<file path="src/rtl/pe_rst_pkg.sv">
// Shared definitions for the TBI reset sequencer: state encodings,
// status-word bit positions and a small state classification helper.
package pe_rst_pkg;

    typedef enum logic [2:0] {
        ST_ASSERT    = 3'd0,
        ST_WAIT_LOCK = 3'd1,
        ST_REL_GLB   = 3'd2,
        ST_REL_TX    = 3'd3,
        ST_REL_RX    = 3'd4,
        ST_RUN       = 3'd5
    } seq_state_e;

    // Layout of the host-visible status word built from the sequencer outputs.
    localparam int STS_STATE_LSB = 0;
    localparam int STS_STATE_W   = 3;
    localparam int STS_BUSY_BIT  = 3;
    localparam int STS_ERR_BIT   = 4;
    localparam int STS_W         = 5;

    // States entered only after lock was qualified; losing lock here restarts the sequence.
    function automatic logic lock_watched(input seq_state_e st);
        case (st)
            ST_REL_GLB, ST_REL_TX, ST_REL_RX, ST_RUN: return 1'b1;
            default:                                  return 1'b0;
        endcase
    endfunction

endpackage

</file>
<file path="src/rtl/rst_seq_cnt.sv">
// Loadable saturating up-counter with synchronous clear and a terminal-count
// compare against a run-time value. Clear has priority over load, load over count.
module rst_seq_cnt #(
    parameter int W = 11
) (
    input  logic         clk,
    input  logic         rst_n,
    input  logic         clr_i,
    input  logic         load_i,
    input  logic [W-1:0] load_val_i,
    input  logic         inc_i,
    input  logic [W-1:0] tc_val_i,
    output logic         tc_o
);

    logic [W-1:0] cnt_q;
    logic [W-1:0] cnt_d;

    // Next count: clear, load, saturating increment or hold.
    always_comb begin
        cnt_d = cnt_q;
        if (clr_i) begin
            cnt_d = {W{1'b0}};
        end else if (load_i) begin
            cnt_d = load_val_i;
        end else if (inc_i && (cnt_q != {W{1'b1}})) begin
            cnt_d = cnt_q + W'(1);
        end else begin
            cnt_d = cnt_q;
        end
    end

    // Count register, zero under asynchronous reset.
    always_ff @(posedge clk or negedge rst_n) begin
        if (!rst_n) begin
            cnt_q <= {W{1'b0}};
        end else begin
            cnt_q <= cnt_d;
        end
    end

    assign tc_o = (cnt_q == tc_val_i);

endmodule

</file>
<file path="src/rtl/tbi_reset_sequencer.sv">
// Sequences the global, TX and RX reset requests of the TBI clock/reset
// generator: hold, qualify PLL lock, then release glb -> tx -> rx, waiting for
// each domain's synchronised acknowledge. Any fault reasserts all resets at once.
module tbi_reset_sequencer
    import pe_rst_pkg::*;
#(
    parameter int HOLD_CYC   = 16,
    parameter int LOCK_CYC   = 64,
    parameter int ACK_TO_CYC = 1024,
    parameter int CNT_W      = 11
) (
    input  logic       clk,
    input  logic       rst_n,
    input  logic       sw_rst_req,
    input  logic       div_mode_req,
    input  logic       pll_lock,
    input  logic       tx_rst_ack,
    input  logic       rx_rst_ack,
    output logic       glb_rst,
    output logic       tx_rst,
    output logic       rx_rst,
    output logic       div_mode,
    output logic       seq_busy,
    output logic       seq_done,
    output logic       seq_err,
    output logic [2:0] seq_state
);

    localparam logic [CNT_W-1:0] HOLD_TC = CNT_W'(HOLD_CYC - 1);
    localparam logic [CNT_W-1:0] LOCK_TC = CNT_W'(LOCK_CYC - 1);
    localparam logic [CNT_W-1:0] TO_TC   = CNT_W'(ACK_TO_CYC - 1);

    seq_state_e       state_q;
    seq_state_e       state_d;
    logic             glb_rst_q;
    logic             tx_rst_q;
    logic             rx_rst_q;
    logic             div_mode_q;
    logic             seq_busy_q;
    logic             seq_done_q;
    logic             seq_err_q;

    logic             main_clr_s;
    logic             main_inc_s;
    logic             main_tc_s;
    logic [CNT_W-1:0] main_tc_val_s;
    logic             to_clr_s;
    logic             to_inc_s;
    logic             to_tc_s;
    logic             err_set_s;
    logic             err_clr_s;

    // The shared counter times the hold in ASSERT and the lock qualification afterwards.
    assign main_tc_val_s = (state_q == ST_ASSERT) ? HOLD_TC : LOCK_TC;

    rst_seq_cnt #(.W(CNT_W)) u_main_cnt (
        .clk        (clk),
        .rst_n      (rst_n),
        .clr_i      (main_clr_s),
        .load_i     (1'b0),
        .load_val_i ({CNT_W{1'b0}}),
        .inc_i      (main_inc_s),
        .tc_val_i   (main_tc_val_s),
        .tc_o       (main_tc_s)
    );

    rst_seq_cnt #(.W(CNT_W)) u_to_cnt (
        .clk        (clk),
        .rst_n      (rst_n),
        .clr_i      (to_clr_s),
        .load_i     (1'b0),
        .load_val_i ({CNT_W{1'b0}}),
        .inc_i      (to_inc_s),
        .tc_val_i   (TO_TC),
        .tc_o       (to_tc_s)
    );

    // Next-state and counter control; soft reset beats lock loss beats normal flow.
    always_comb begin
        state_d    = state_q;
        main_clr_s = 1'b0;
        main_inc_s = 1'b0;
        to_clr_s   = 1'b0;
        to_inc_s   = 1'b0;
        err_set_s  = 1'b0;
        err_clr_s  = 1'b0;
        if (sw_rst_req) begin
            state_d    = ST_ASSERT;
            main_clr_s = 1'b1;
            to_clr_s   = 1'b1;
            err_clr_s  = 1'b1;
        end else if (!pll_lock && lock_watched(state_q)) begin
            state_d    = ST_ASSERT;
            main_clr_s = 1'b1;
            to_clr_s   = 1'b1;
        end else begin
            case (state_q)
                ST_ASSERT: begin
                    if (main_tc_s) begin
                        state_d    = ST_WAIT_LOCK;
                        main_clr_s = 1'b1;
                        to_clr_s   = 1'b1;
                    end else begin
                        main_inc_s = 1'b1;
                    end
                end
                ST_WAIT_LOCK: begin
                    if (pll_lock && main_tc_s) begin
                        state_d    = ST_REL_GLB;
                        main_clr_s = 1'b1;
                        to_clr_s   = 1'b1;
                    end else if (to_tc_s) begin
                        state_d    = ST_ASSERT;
                        main_clr_s = 1'b1;
                        to_clr_s   = 1'b1;
                        err_set_s  = 1'b1;
                    end else begin
                        to_inc_s   = 1'b1;
                        main_inc_s = pll_lock;
                        main_clr_s = !pll_lock;
                    end
                end
                ST_REL_GLB: begin
                    state_d  = ST_REL_TX;
                    to_clr_s = 1'b1;
                end
                ST_REL_TX: begin
                    if (!tx_rst_ack) begin
                        state_d  = ST_REL_RX;
                        to_clr_s = 1'b1;
                    end else if (to_tc_s) begin
                        state_d    = ST_ASSERT;
                        main_clr_s = 1'b1;
                        to_clr_s   = 1'b1;
                        err_set_s  = 1'b1;
                    end else begin
                        to_inc_s = 1'b1;
                    end
                end
                ST_REL_RX: begin
                    if (!rx_rst_ack) begin
                        state_d  = ST_RUN;
                        to_clr_s = 1'b1;
                    end else if (to_tc_s) begin
                        state_d    = ST_ASSERT;
                        main_clr_s = 1'b1;
                        to_clr_s   = 1'b1;
                        err_set_s  = 1'b1;
                    end else begin
                        to_inc_s = 1'b1;
                    end
                end
                ST_RUN: begin
                    state_d = ST_RUN;
                end
                default: begin
                    state_d    = ST_ASSERT;
                    main_clr_s = 1'b1;
                    to_clr_s   = 1'b1;
                end
            endcase
        end
    end

    // State and registered outputs; outputs are derived from the next state so they change with it.
    always_ff @(posedge clk or negedge rst_n) begin
        if (!rst_n) begin
            state_q    <= ST_ASSERT;
            glb_rst_q  <= 1'b1;
            tx_rst_q   <= 1'b1;
            rx_rst_q   <= 1'b1;
            div_mode_q <= 1'b0;
            seq_busy_q <= 1'b1;
            seq_done_q <= 1'b0;
            seq_err_q  <= 1'b0;
        end else begin
            state_q    <= state_d;
            glb_rst_q  <= (state_d == ST_ASSERT) || (state_d == ST_WAIT_LOCK);
            tx_rst_q   <= (state_d == ST_ASSERT) || (state_d == ST_WAIT_LOCK) ||
                          (state_d == ST_REL_GLB);
            rx_rst_q   <= (state_d != ST_REL_RX) && (state_d != ST_RUN);
            seq_busy_q <= (state_d != ST_RUN);
            seq_done_q <= (state_d == ST_RUN) && (state_q != ST_RUN);
            if (state_q == ST_ASSERT) begin
                div_mode_q <= div_mode_req;
            end else begin
                div_mode_q <= div_mode_q;
            end
            if (err_clr_s) begin
                seq_err_q <= 1'b0;
            end else if (err_set_s) begin
                seq_err_q <= 1'b1;
            end else begin
                seq_err_q <= seq_err_q;
            end
        end
    end

    assign glb_rst   = glb_rst_q;
    assign tx_rst    = tx_rst_q;
    assign rx_rst    = rx_rst_q;
    assign div_mode  = div_mode_q;
    assign seq_busy  = seq_busy_q;
    assign seq_done  = seq_done_q;
    assign seq_err   = seq_err_q;
    assign seq_state = state_q;

endmodule

</file>
<file path="config.mk">
export PLATFORM = asap7
export DESIGN_NAME = tbi_reset_sequencer
export DESIGN_NICKNAME = d
export VERILOG_FILES = /design/src/rtl/pe_rst_pkg.sv /design/src/rtl/rst_seq_cnt.sv /design/src/rtl/tbi_reset_sequencer.sv
export SDC_FILE = /design/constraint.sdc
export NUM_CORES = 1
export LEC_CHECK = 0
export BUFFER_PORTS_ARGS = -buffer_cell BUFx2_ASAP7_75t_R
export CORE_MARGIN = 2
export CORE_UTILIZATION = 54
export CORNER = WC
export CTS_CLUSTER_DIAMETER = 10
export DETAILED_ROUTE_END_ITERATION = 7
export GPL_TIMING_DRIVEN = 1
export PLACE_DENSITY = 0.81
export SLEW_MARGIN = 20
export SYNTH_ARGS = -nofsm -noshare
export SYNTH_HDL_FRONTEND = slang
export SYNTH_SLANG_ARGS = --single-unit
</file>
<file path="constraint.sdc">
# times in ps, capacitances in fF
create_clock -name clk -period 480 [get_ports clk]
set_input_delay 96 -clock clk [delete_from_list [all_inputs] [get_ports clk]]
set_output_delay 96 -clock clk [all_outputs]
set_load 1 [all_outputs]
</file>
==> key figures, run 1 <==
Run status
  – Run status: complete, but fails checks
  – Failing checks: negative setup slack

Timing
  – Slew HR: 0.5443
  – Fin crit share: 1.006
  – Fmax: 2071 MHz
  – Fin worst setup slack: -2.767 ps
  – Endpoints failing hold: 0
  – Setup Skew: about 6.5 ps
  – Final Max Slew Viols: 0
  – Number of setup violations in the final report: 1
  – Worst slew pin tran: between 100 and 150 ps
  – RSZ-0062 raised after global routing: yes
  – Minimum clock period: 482.8 ps
  – Total negative setup slack: -2.767 ps
  – Hold_ws: 33.92 ps

Logic synthesis
  – Synth cell types: 35
  – YS warnings: 1
  – Seq/Total Area, Yosys: 0.4107
  – Synth Area per Inst: approximately 0.14 um2
  – Gate count after technology mapping: about 220
  – Mapped cell area: ~30 um2
  – Synth area leaders: DFFASRHQNx1 (41%), INVx1 (4.9%), OA211x2 (4.7%)
  – Yosys reg bits: 32
  – Post-synth top area share: 0.4107
  – Area leader, netlist: DFFASRHQNx1

Setup path
  – Worst Setup End Kind: register
  – CP Cell Sequence: OR4x1, OR5x1, OA211x2, OR3x1, INVx1, OA21x2
  – Worst Setup Start Kind: register
  – Crit Path Max Fanout: 6
  – CP Class: reg -> reg
  – CP max-delay cell: DFFASRHQNx1
  – Critical path buffers and inverters: 1
  – Critical path data arrival time: about 530 ps
  – CP peak stage delay: 100 ps
  – CP Data Required Time: between 500 and 600 ps
  – Crit path max-delay family: simple AND/OR/NAND/NOR gates

Power and ir drop
  – Pwr per Cell Area: around 2300 nW/um2
  – VDD IR max: 1.047 mV
  – Lkg Pwr: 443.2 nW

Route
  – Vias per Instance: between 6 and 7
  – # DRC: 0
  – Initial drt markers: 64
  – WL/cell: about 1.5 um
  – Post-route ant nets: 0
  – Final Routed Wirelength: roughly 540 um
  – Vias: ~2300
  – Drt pass-1 iters: 4

CTS
  – # hold bufs at CTS: 0
  – TritonCTS clock tree: built
  – Clock net sink count: 32
  – Total CTS buffers: 5
  – Clock Latency Late Sink: approximately 73 ps
  – Clock Path Buffers: 2
  – Worst-path clk slew: 44 ps
  – H-tree depth: 2
  – Root Driver: BUFx2

Die
  – I/O Pins: 17
  – Full die area: 129.9 um2
  – Die height: around 11 um
  – Row cnt: 26
  – Total core area: about 52 um2
  – Starting Density: 0.5730
  – Die W: about 11 um

Placed design
  – IO Port Bufs: 16
  – GP Congestion: 0.5636
  – Placed wire-length estimate: 427.9 um

Cells and area
  – Fillcell total: 267
  – Antenna diodes: 0
  – Util after Layout: 0.7098
  – Layout Nets: a little over 300
  – Proportion of layout cells with a drive suffix above 1: 0.3960
  – Area grow syn2layout: 23.89%

GRT
  – Vias in the first global route: 1985
  – Pin count of the biggest net entering global routing: 21
  – GRT Overall Usage: 0.05300
  – Global route overflow: 0
  – First-pass GRT wire length: 897 um

Worst hold path
  – Hold crit path type: in -> async

Job
  – Max Cap Viol: 0
## area by class of cell
| class | count | area, um2 | share of cell area |
|---|---|---|---|
| Multi-Input combinational cell | 140 | 14.89 | 0.4068 |
| Timing Repair Buffer | 58 | 4.534 | 0.1239 |
| Clock buffer | 8 | 0.6853 | 0.01873 |
| Inverter | 33 | 1.443 | 0.03944 |
| Sequential cell | 32 | 12.13 | 0.3315 |
| Tie cell | 32 | 1.400 | 0.03825 |
| Tap cell | 52 | 1.516 | 0.04143 |
## worst paths after layout
| path | from | slack [ps] | cells past startpoint | endpoint |
|---|---|---|---|---|
| setup reg to reg | u_to_cnt.cnt_q[7] | -3 | 6 | tx_rst |
| hold / removal | rst_n | 34 | 1 | u_main_cnt.cnt_q[6] |
| hold reg to reg | u_main_cnt.cnt_q[10] | 99 | 1 | u_main_cnt.cnt_q[10] |
| max in group asynchronous | rst_n | 316 | 2 | u_main_cnt.cnt_q[3] |
| min in group clk | div_mode_req | 46 | 2 | div_mode |
| setup / recovery | u_to_cnt.cnt_q[7] | -3 | 6 | tx_rst |
## layer usage
layer  GRT usage  routed length, um  part of all wire
M4       0.01617                 62              0.12
M3       0.09981                259              0.48
M2        0.1295                208              0.39
M5       0.01173                  9             0.017
M7             0                  0                 0
M6             0                  0                 0
## report_power, final
| part | internal [mW] | total [mW] | switching [mW] |
|---|---|---|---|
| Combinational | 0.00341 | 0.00918 | 0.00539 |
| Clock | 0.0169 | 0.0360 | 0.0191 |
| Sequential | 0.0373 | 0.0377 | 0.000263 |
## layout by cell type (no fill, tap or decap), drive strengths merged, types with 5 or more instances in the layout
cell type | synthesis | layout
OA21 | 11 | 11
NOR2 | 6 | 6
BUF | 11 | 66
INV | 33 | 33
AND3 | 12 | 12
OR4 | 8 | 8
TIEHI | 1 | 32
OAI21 | 6 | 6
OR3 | 12 | 12
AOI21 | 5 | 5
NAND2 | 11 | 11
AND2 | 16 | 16
AO21 | 12 | 12
OA211 | 12 | 12
DFFASRHQN | 32 | 32
## synth_stat cells
master / n
NOR3x1: 2
OR3x1: 12
MAJx2: 1
BUFx3: 1
OR4x2: 1
AND4x1: 4
XOR2x2: 3
AO21x1: 12
BUFx2: 6
OA221x2: 1
AO33x2: 1
OR2x2: 2
AO31x2: 1
AND5x1: 2
AO32x1: 2
OR4x1: 7
AOI211x1: 2
OAI21x1: 6
AND3x1: 12
AND2x2: 15
OR2x4: 1
AND2x4: 1
OR5x1: 2
XNOR2x2: 2
NAND2x1: 11
TIEHIx1: 1
AO221x1: 1
INVx1: 33
AOI21x1: 5
DFFASRHQNx1: 32
OA211x2: 12
BUFx6f: 4
NOR2x1: 6
NAND3x1: 2
OA21x2: 11
## through the flow
stage	area, um2	power, mW	setup WS (ps)	instances
after global placement	35.44	0.04767	3.906	342
after CTS	36.22	0.08275	0.2170	351
after detailed placement	35.44	0.04772	-1.038	342
final	36.60	0.08280	-2.767	355
after floorplan	30.95	0.04412	-32.31	248
after global routing	36.60	0.08598	-12.40	355
## what timing repair did
| item | 4_1_cts | 5_1_grt |
|---|---|---|
| resized for setup | 1 | 3 |
| setup buffers | 1 | 5 |
| endpoints found under the setup margin | 7 | 18 |
| pin swaps | 2 | 10 |
## kinds of logic after synthesis
| kind of cell | share of synthesized area |
|---|---|
| adder cells (fa/ha/maj) | 0.004442 |
| XOR/XNOR | 0.02715 |
| buffers and inverters | 0.08638 |
| AO/OA/AOI/OAI | 0.2098 |
| AND/OR/NAND/NOR | 0.2601 |
| flip-flops | 0.4107 |
| other | 0.001481 |
Note: power is estimated with default switching activity, not from simulation.
==> run 2, diff against run 1 <==
--- a/config.mk
+++ b/config.mk
@@ -13,6 +13,7 @@
 export DETAILED_ROUTE_END_ITERATION = 7
 export GPL_TIMING_DRIVEN = 1
 export PLACE_DENSITY = 0.81
+export REMOVE_ABC_BUFFERS = 1
 export SLEW_MARGIN = 20
 export SYNTH_ARGS = -nofsm -noshare
 export SYNTH_HDL_FRONTEND = slang
==> run 2 against run 1 <==
Effect of this change:
- register-to-register slack got worse by 7 ps
- final cell count fell by 0.28%
- sequential power barely moved
- sequential share of layout area shrank 0.33 points
- die area stayed put
- clock skew increased by 3.2 ps
- via count increased by 1.5%
- the run still ends with negative setup slack unresolved
- largest cell class unchanged
- critical endpoint is now u_main_cnt.cnt_q[6]
- cell area rose by 1.0%
- clock power barely moved
- core utilization increased by 0.71 points
- critical path depth grew 1
==> key figures, run 2 (synthesis gave the netlist of run 1 again) <==
Route
  – # DRC: 0 (unchanged)
  – Routed wl M3: 274 um (was 259 um)
  – M4 routed WL: 61 um (was 62 um)
  – Drt pass-1 iters: 4 (unchanged)
  – Vias per Instance: 6.463 (was 6.349)
  – Initial drt markers: 89 (was 64)
  – Vias: 2288 (was 2254)
  – M2 WL: 214 um (was 208 um)
  – Post-route ant nets: 0 (unchanged)
  – Final Routed Wirelength: 563 um (was 539 um)
  – WL/cell: 1.590 um (was 1.518 um)

Job
  – Max Cap Viol: 0 (unchanged)

Timing
  – Fin crit share: 1.021 (was 1.006)
  – Hold_ws: 41.58 ps (was 33.92 ps)
  – Number of setup violations in the final report: 10 (was 1)
  – Slew HR: 0.3082 (was 0.5443)
  – Minimum clock period: 490.1 ps (was 482.8 ps)
  – Endpoints failing hold: 0 (unchanged)
  – Final Max Slew Viols: 0 (unchanged)
  – Setup Skew: 9.738 ps (was 6.501 ps)
  – RSZ-0062 raised after global routing: yes (unchanged)
  – Fmax: 2040 MHz (was 2071 MHz)
  – Fin worst setup slack: -10.11 ps (was -2.767 ps)
  – Worst slew pin tran: 221.4 ps (was 145.8 ps)

Cells and area
  – Commonest non-fill, non-tap cell in the layout: BUFx2 (unchanged)
  – Area grow syn2layout: 25.12% (was 23.89%)
  – Layout Nets: 309 (unchanged)
  – Cell area after layout: 36.96 um2 (was 36.60 um2)
  – Antenna diodes: 0 (unchanged)
  – Fillcell total: 261 (was 267)
  – Proportion of layout cells with a drive suffix above 1: 0.3974 (was 0.3960)
  – Commonest non-fill, non-tap cells in the layout: BUFx2 (57), DFFASRHQNx1 (32), TIEHIx1 (32) (was BUFx2 (56), INVx1 (33), DFFASRHQNx1 (32), TIEHIx1 (32), AND2x2 (15))

CTS
  – TritonCTS clock tree: built (unchanged)
  – Worst-path clk slew: 48 ps (was 44 ps)
  – H-tree depth: 2 (unchanged)
  – Clock Latency Late Sink: 77 ps (was 73 ps)
  – Total CTS buffers: 5 (unchanged)
  – Root Driver: BUFx2 (unchanged)
  – Clock Path Buffers: 2 (unchanged)
  – Clock net sink count: 32 (unchanged)

Die
  – Starting Density: 0.5730 (unchanged)
  – Full die area: 129.9 um2 (unchanged)
  – Row cnt: 26 (unchanged)
  – I/O Pins: 17 (unchanged)
  – Die height: 11.40 um (unchanged)
  – Total core area: 51.55 um2 (unchanged)
  – Die W: 11.40 um (unchanged)

Setup path
  – CP Class: reg -> reg (unchanged)
  – CP Data Required Time: 550 ps (was 526 ps)
  – FF-to-FF setup slack: -10 ps (was -3 ps)
  – Critical path buffers and inverters: 1 (unchanged)
  – R2R Path End: u_main_cnt.cnt_q[6] (was tx_rst)
  – CP Cell Sequence: OR4x1, OR5x1, OA221x2, NAND2x1, BUFx3, OAI21x1, OA211x2 (was OR4x1, OR5x1, OA211x2, OR3x1, INVx1, OA21x2)
  – Crit path max-delay family: simple AND/OR/NAND/NOR gates (unchanged)
  – CP peak stage delay: 106 ps (was 100 ps)
  – Worst reg2reg path depth: 7 (was 6)
  – Worst r2r src: u_main_cnt.cnt_q[2] (was u_to_cnt.cnt_q[7])
  – CP max-delay cell: DFFASRHQNx1 (unchanged)
  – Worst Setup Start Kind: register (unchanged)
  – Worst Setup End Kind: register (unchanged)
  – Crit Path Max Fanout: 6 (unchanged)
  – Critical path data arrival time: 560 ps (was 528 ps)

Placed design
  – DP Area: 35.20 um2 (was 35.44 um2)
  – IO Port Bufs: 16 (unchanged)
  – Placed wire-length estimate: 431 um (was 427.9 um)
  – GP Congestion: 0.5939 (was 0.5636)

Power and ir drop
  – Pwr per Cell Area: 2251 nW/um2 (was 2263 nW/um2)
  – Tot Pwr: 0.08320 mW (was 0.08280 mW)
  – Lkg Pwr: 459.9 nW (was 443.2 nW)
  – VDD IR max: 0.6181 mV (was 1.047 mV)

GRT
  – GRT Overall Usage: 0.05489 (was 0.05300)
  – Vias in the first global route: 2051 (was 1985)
  – First-pass GRT wire length: 925 um (was 897 um)
  – Pin count of the biggest net entering global routing: 33 (was 21)
  – Global route overflow: 0 (unchanged)

Run status
  – Failing checks: negative setup slack (unchanged)
  – Run status: complete, but fails checks (unchanged)

Worst hold path
  – Hold Path Depth: 3
  – Hold crit path type: in -> reg (was in -> async)
  – Worst hold start: sw_rst_req
  – Hold worst-path end: seq_err
## run 2: timing repair
action | 4_1_cts | 5_1_grt
hold buffers | 0 | 0
hold endpoints to repair | 0 | 0
pin swaps | 5 | 10
setup buffers | 3 | 5
endpoints found under the setup margin | 19 | 24
resized for setup | 4 | 9
## run 2: metal layers
layer	GRT usage	part of all wire
M3	0.1073	0.49
M7	0	0
M2	0.1293	0.38
M4	0.01554	0.11
M6	0	0
M5	0.01369	0.021
## run 2: final cells by class
cell class / instances / area [um2] / area share
inverters: 33 / 1.473 / 0.03984
flip-flops and latches: 32 / 12.13 / 0.3282
clock buffers: 7 / 0.6415 / 0.01736
multi-input cells: 140 / 15.18 / 0.4107
well taps: 52 / 1.516 / 0.04103
repair buffers: 58 / 4.622 / 0.1250
tie cells: 32 / 1.400 / 0.03787
## run 2: worst min-delay path: cells and delay by family
kind	cells	cell delay (ps)
buf+inv	2	30
compound gates	1	24
## run 2: per-stage QoR
stage	instances	setup WS, ps	setup TNS (ps)	utilization
5_1_grt	354	-16.07	-202.6	0.7169
3_5_place_dp	339	-4.823	-25.50	0.6827
4_1_cts	349	-3.446	-5.805	0.7022
3_3_place_gp	339	0.7880	0	0.6827
6_report	354	-10.11	-57.62	0.7169
2_1_floorplan	237	-44.98	-254.3	-
## run 2: how the worst max path moves through the flow
stage	from	to	slack, ps	cells past startpoint
floorplan	u_to_cnt.cnt_q[2]	u_main_cnt.cnt_q[0]	-45	6
global route	u_to_cnt.cnt_q[6]	u_to_cnt.cnt_q[3]	-16	7
global placement	u_to_cnt.cnt_q[6]	u_main_cnt.cnt_q[5]	0.8	7
finish	u_main_cnt.cnt_q[2]	u_main_cnt.cnt_q[6]	-10	7
detailed placement	u_to_cnt.cnt_q[7]	tx_rst	-5	8
CTS	u_main_cnt.cnt_q[2]	u_main_cnt.cnt_q[6]	-3	7
## run 2: power breakdown
group	internal (mW)	switching, mW	leakage [nW]	total (mW)
Sequential	0.0373	0.000263	64.1	0.0377
Clock	0.0167	0.0196	9.90	0.0363
Combinational	0.00331	0.00552	386	0.00921
Total	0.0573	0.0254	460	0.0832
==> run 3, diff against run 2 <==
--- a/config.mk
+++ b/config.mk
@@ -6,7 +6,7 @@
 export NUM_CORES = 1
 export LEC_CHECK = 0
 export BUFFER_PORTS_ARGS = -buffer_cell BUFx2_ASAP7_75t_R
-export CORE_MARGIN = 2
+export CORE_MARGIN = 1
 export CORE_UTILIZATION = 54
 export CORNER = WC
 export CTS_CLUSTER_DIAMETER = 10
==> run 3 against run 2 <==
Effect of this change:
- maximum frequency shrank 2.5%
- the run still ends with negative setup slack unresolved
- cell area increased by 1.5%
- sequential cell count unchanged
- clock-buffer cell count grew 1
- non-clock buffer count rose by 6
- hold slack gained 3.8 ps
- highest routed layer unchanged
- register-to-register slack worse by 13 ps
==> key figures, run 3 (synthesis gave the netlist of run 1 again) <==
Run status
  – Run status: complete, but fails checks (unchanged)
  – Failing checks: negative setup slack (unchanged)

CTS
  – H-tree depth: 2 (unchanged)
  – Clock Path Buffers: 2 (unchanged)
  – Clock net sink count: 32 (unchanged)
  – Clock Latency Late Sink: 74 ps (was 77 ps)
  – Worst-path clk slew: 46 ps (was 48 ps)
  – Total CTS buffers: 5 (unchanged)
  – TritonCTS clock tree: built (unchanged)
  – Root Driver: BUFx2 (unchanged)

Setup path
  – CP Data Required Time: 549 ps (was 550 ps)
  – Critical path data arrival time: 572 ps (was 560 ps)
  – Worst r2r src: u_to_cnt.cnt_q[7] (was u_main_cnt.cnt_q[2])
  – FF-to-FF setup slack: -23 ps (was -10 ps)
  – Crit Path Max Fanout: 5 (was 6)
  – Worst Setup End Kind: register (unchanged)
  – Worst reg2reg path depth: 7 (unchanged)
  – CP Class: reg -> reg (unchanged)
  – Worst Setup Start Kind: register (unchanged)
  – R2R Path End: u_main_cnt.cnt_q[7] (was u_main_cnt.cnt_q[6])

Power and ir drop
  – Tot Pwr: 0.08341 mW (was 0.08320 mW)
  – Clk pwr share: 0.435 (was 0.437)
  – Comb pwr share: 0.114 (was 0.111)
  – Switching portion of total power: 0.3020 (was 0.3056)
  – Pwr per Cell Area: 2224 nW/um2 (was 2251 nW/um2)
  – Lkg Pwr: 467.9 nW (was 459.9 nW)
  – Flop pwr share: 0.451 (was 0.453)
  – VDD IR max: 1.113 mV (was 0.6181 mV)
  – Pint: 0.05775 mW (was 0.05732 mW)
  – Switch Pwr: 0.02519 mW (was 0.02543 mW)

Worst hold path
  – Hold worst-path end: div_mode (was seq_err)
  – Worst hold start: div_mode_req (was sw_rst_req)
  – Hold crit path type: in -> reg (unchanged)
  – Hold Path Depth: 2 (was 3)

GRT
  – Global-route track usage on M4: 0.02515 (was 0.01554)
  – M3 Use GR: 0.1703 (was 0.1073)
  – M2 usage in global routing: 0.1838 (was 0.1293)
  – GRT Overall Usage: 0.08192 (was 0.05489)
  – Pin count of the biggest net entering global routing: 33 (unchanged)
  – GR peak layer: M2 (unchanged)
  – Global route overflow: 0 (unchanged)
  – Vias in the first global route: 2087 (was 2051)
  – First-pass GRT wire length: 920 um (was 925 um)

Route
  – Post-route ant nets: 0 (unchanged)
  – Final Routed Wirelength: 564 um (was 563 um)
  – Drt pass-1 iters: 3 (was 4)
  – Initial drt markers: 21 (was 89)
  – Vias: 2360 (was 2288)
  – Vias per Instance: 6.501 (was 6.463)
  – WL/cell: 1.554 um (was 1.590 um)
  – # DRC: 0 (unchanged)

Cells and area
  – Area grow syn2layout: 26.95% (was 25.12%)
  – Non-Filler Instances: 363 (was 354)
  – Multi-input gate area: 15.00 um2 (was 15.18 um2)
  – Fillcell total: 275 (was 261)
  – Antenna diodes: 0 (unchanged)
  – Commonest non-fill, non-tap cell in the layout: BUFx2 (unchanged)
  – Proportion of layout cells with a drive suffix above 1: 0.4142 (was 0.3974)
  – Layout Nets: 315 (was 309)
  – Register area: 12.13 um2 (unchanged)
  – Commonest non-fill, non-tap cells in the layout: BUFx2 (55), INVx1 (32), DFFASRHQNx1 (32), TIEHIx1 (32), AND2x2 (14) (was BUFx2 (57), DFFASRHQNx1 (32), TIEHIx1 (32))
  – Cell area after layout: 37.50 um2 (was 36.96 um2)

Timing
  – Slew HR: 0.3083 (was 0.3082)
  – Fmax: 1989 MHz (was 2040 MHz)
  – Worst slew pin tran: 221.3 ps (was 221.4 ps)
  – Fin worst setup slack: -22.75 ps (was -10.11 ps)
  – Minimum clock period: 502.7 ps (was 490.1 ps)
  – Fin crit share: 1.047 (was 1.021)
  – Hold_ws: 45.43 ps (was 41.58 ps)
  – Final Max Slew Viols: 0 (unchanged)
  – Number of setup violations in the final report: 21 (was 10)
  – RSZ-0062 raised after global routing: yes (unchanged)
  – Setup Skew: 7.941 ps (was 9.738 ps)
  – Endpoints failing hold: 0 (unchanged)

Die
  – I/O Pins: 17 (unchanged)
  – Die height: 9.396 um (was 11.40 um)
  – Die W: 9.396 um (was 11.40 um)
  – Starting Density: 0.5517 (was 0.5730)
  – Total core area: 53.54 um2 (was 51.55 um2)
  – Full die area: 88.28 um2 (was 129.9 um2)
  – Row cnt: 27 (was 26)

Placed design
  – IO Port Bufs: 16 (unchanged)
  – Placed insts: 343 (was 339)
  – DP Area: 35.44 um2 (was 35.20 um2)
  – GP Congestion: 0.5617 (was 0.5939)
  – Placed wire-length estimate: 423.4 um (was 431 um)

Job
  – Max Cap Viol: 0 (unchanged)
[run 3: power groups by stage]
stage	Combinational (mW)	Clock, mW	Sequential [mW]
after CTS	0.00893	0.0369	0.0377
after global placement	0.00882	0	0.0389
after global routing	0.0100	0.0386	0.0376
after floorplan	0.00486	0	0.0390
after detailed placement	0.00889	0	0.0389
final	0.00949	0.0363	0.0376
[run 3: final cells by class]
cell class	count	share of cell area
clock buffers	8	0.01827
tie cells	32	0.03732
repair buffers	64	0.1400
flip-flops and latches	32	0.3235
well taps	54	0.04199
multi-input cells	140	0.4001
inverters	33	0.03888
[run 3: per-stage QoR]
stage          setup TNS [ps]  worst slack, ps    util
3_5_place_dp           -176.4           -19.67  0.6620
2_1_floorplan          -254.3           -44.98       -
4_1_cts                -134.5           -15.99  0.6792
3_3_place_gp           -81.77           -12.00  0.6620
6_report               -273.3           -22.75  0.7004
5_1_grt                -466.8           -30.87  0.7004
[run 3: what timing repair did]
action                     CTS  global route
gates resized for setup      3             7
setup endpoints to repair   16            23
setup buffers                2            10
hold buffers                 0             0
pin swaps                   10            25
[run 3: how the worst max path moves through the flow]
stage	to	startpoint	cells past startpoint
finish	u_main_cnt.cnt_q[7]	u_to_cnt.cnt_q[7]	7
global route	tx_rst	u_to_cnt.cnt_q[7]	7
CTS	tx_rst	u_to_cnt.cnt_q[4]	7
detailed placement	u_main_cnt.cnt_q[7]	u_to_cnt.cnt_q[7]	7
global placement	u_main_cnt.cnt_q[6]	u_to_cnt.cnt_q[7]	7
floorplan	u_main_cnt.cnt_q[0]	u_to_cnt.cnt_q[2]	6
[run 3: worst max-delay path: stages, from the launching register on]
cell         delay, ps
DFFASRHQNx1        100
OR4x1               73
OR5x1               92
BUFx3               42
AO21x1              34
AO32x1              58
AND2x4              40
OA211x2             56
[run 3: routing by layer]
metal  wire (um)  vias up  share of wire
M4            56       10          0.099
M2           207     1303           0.37
M1             -      900              -
M6             0        0              0
M5             8        0          0.014
M3           292      147           0.52
M7             0        -              0
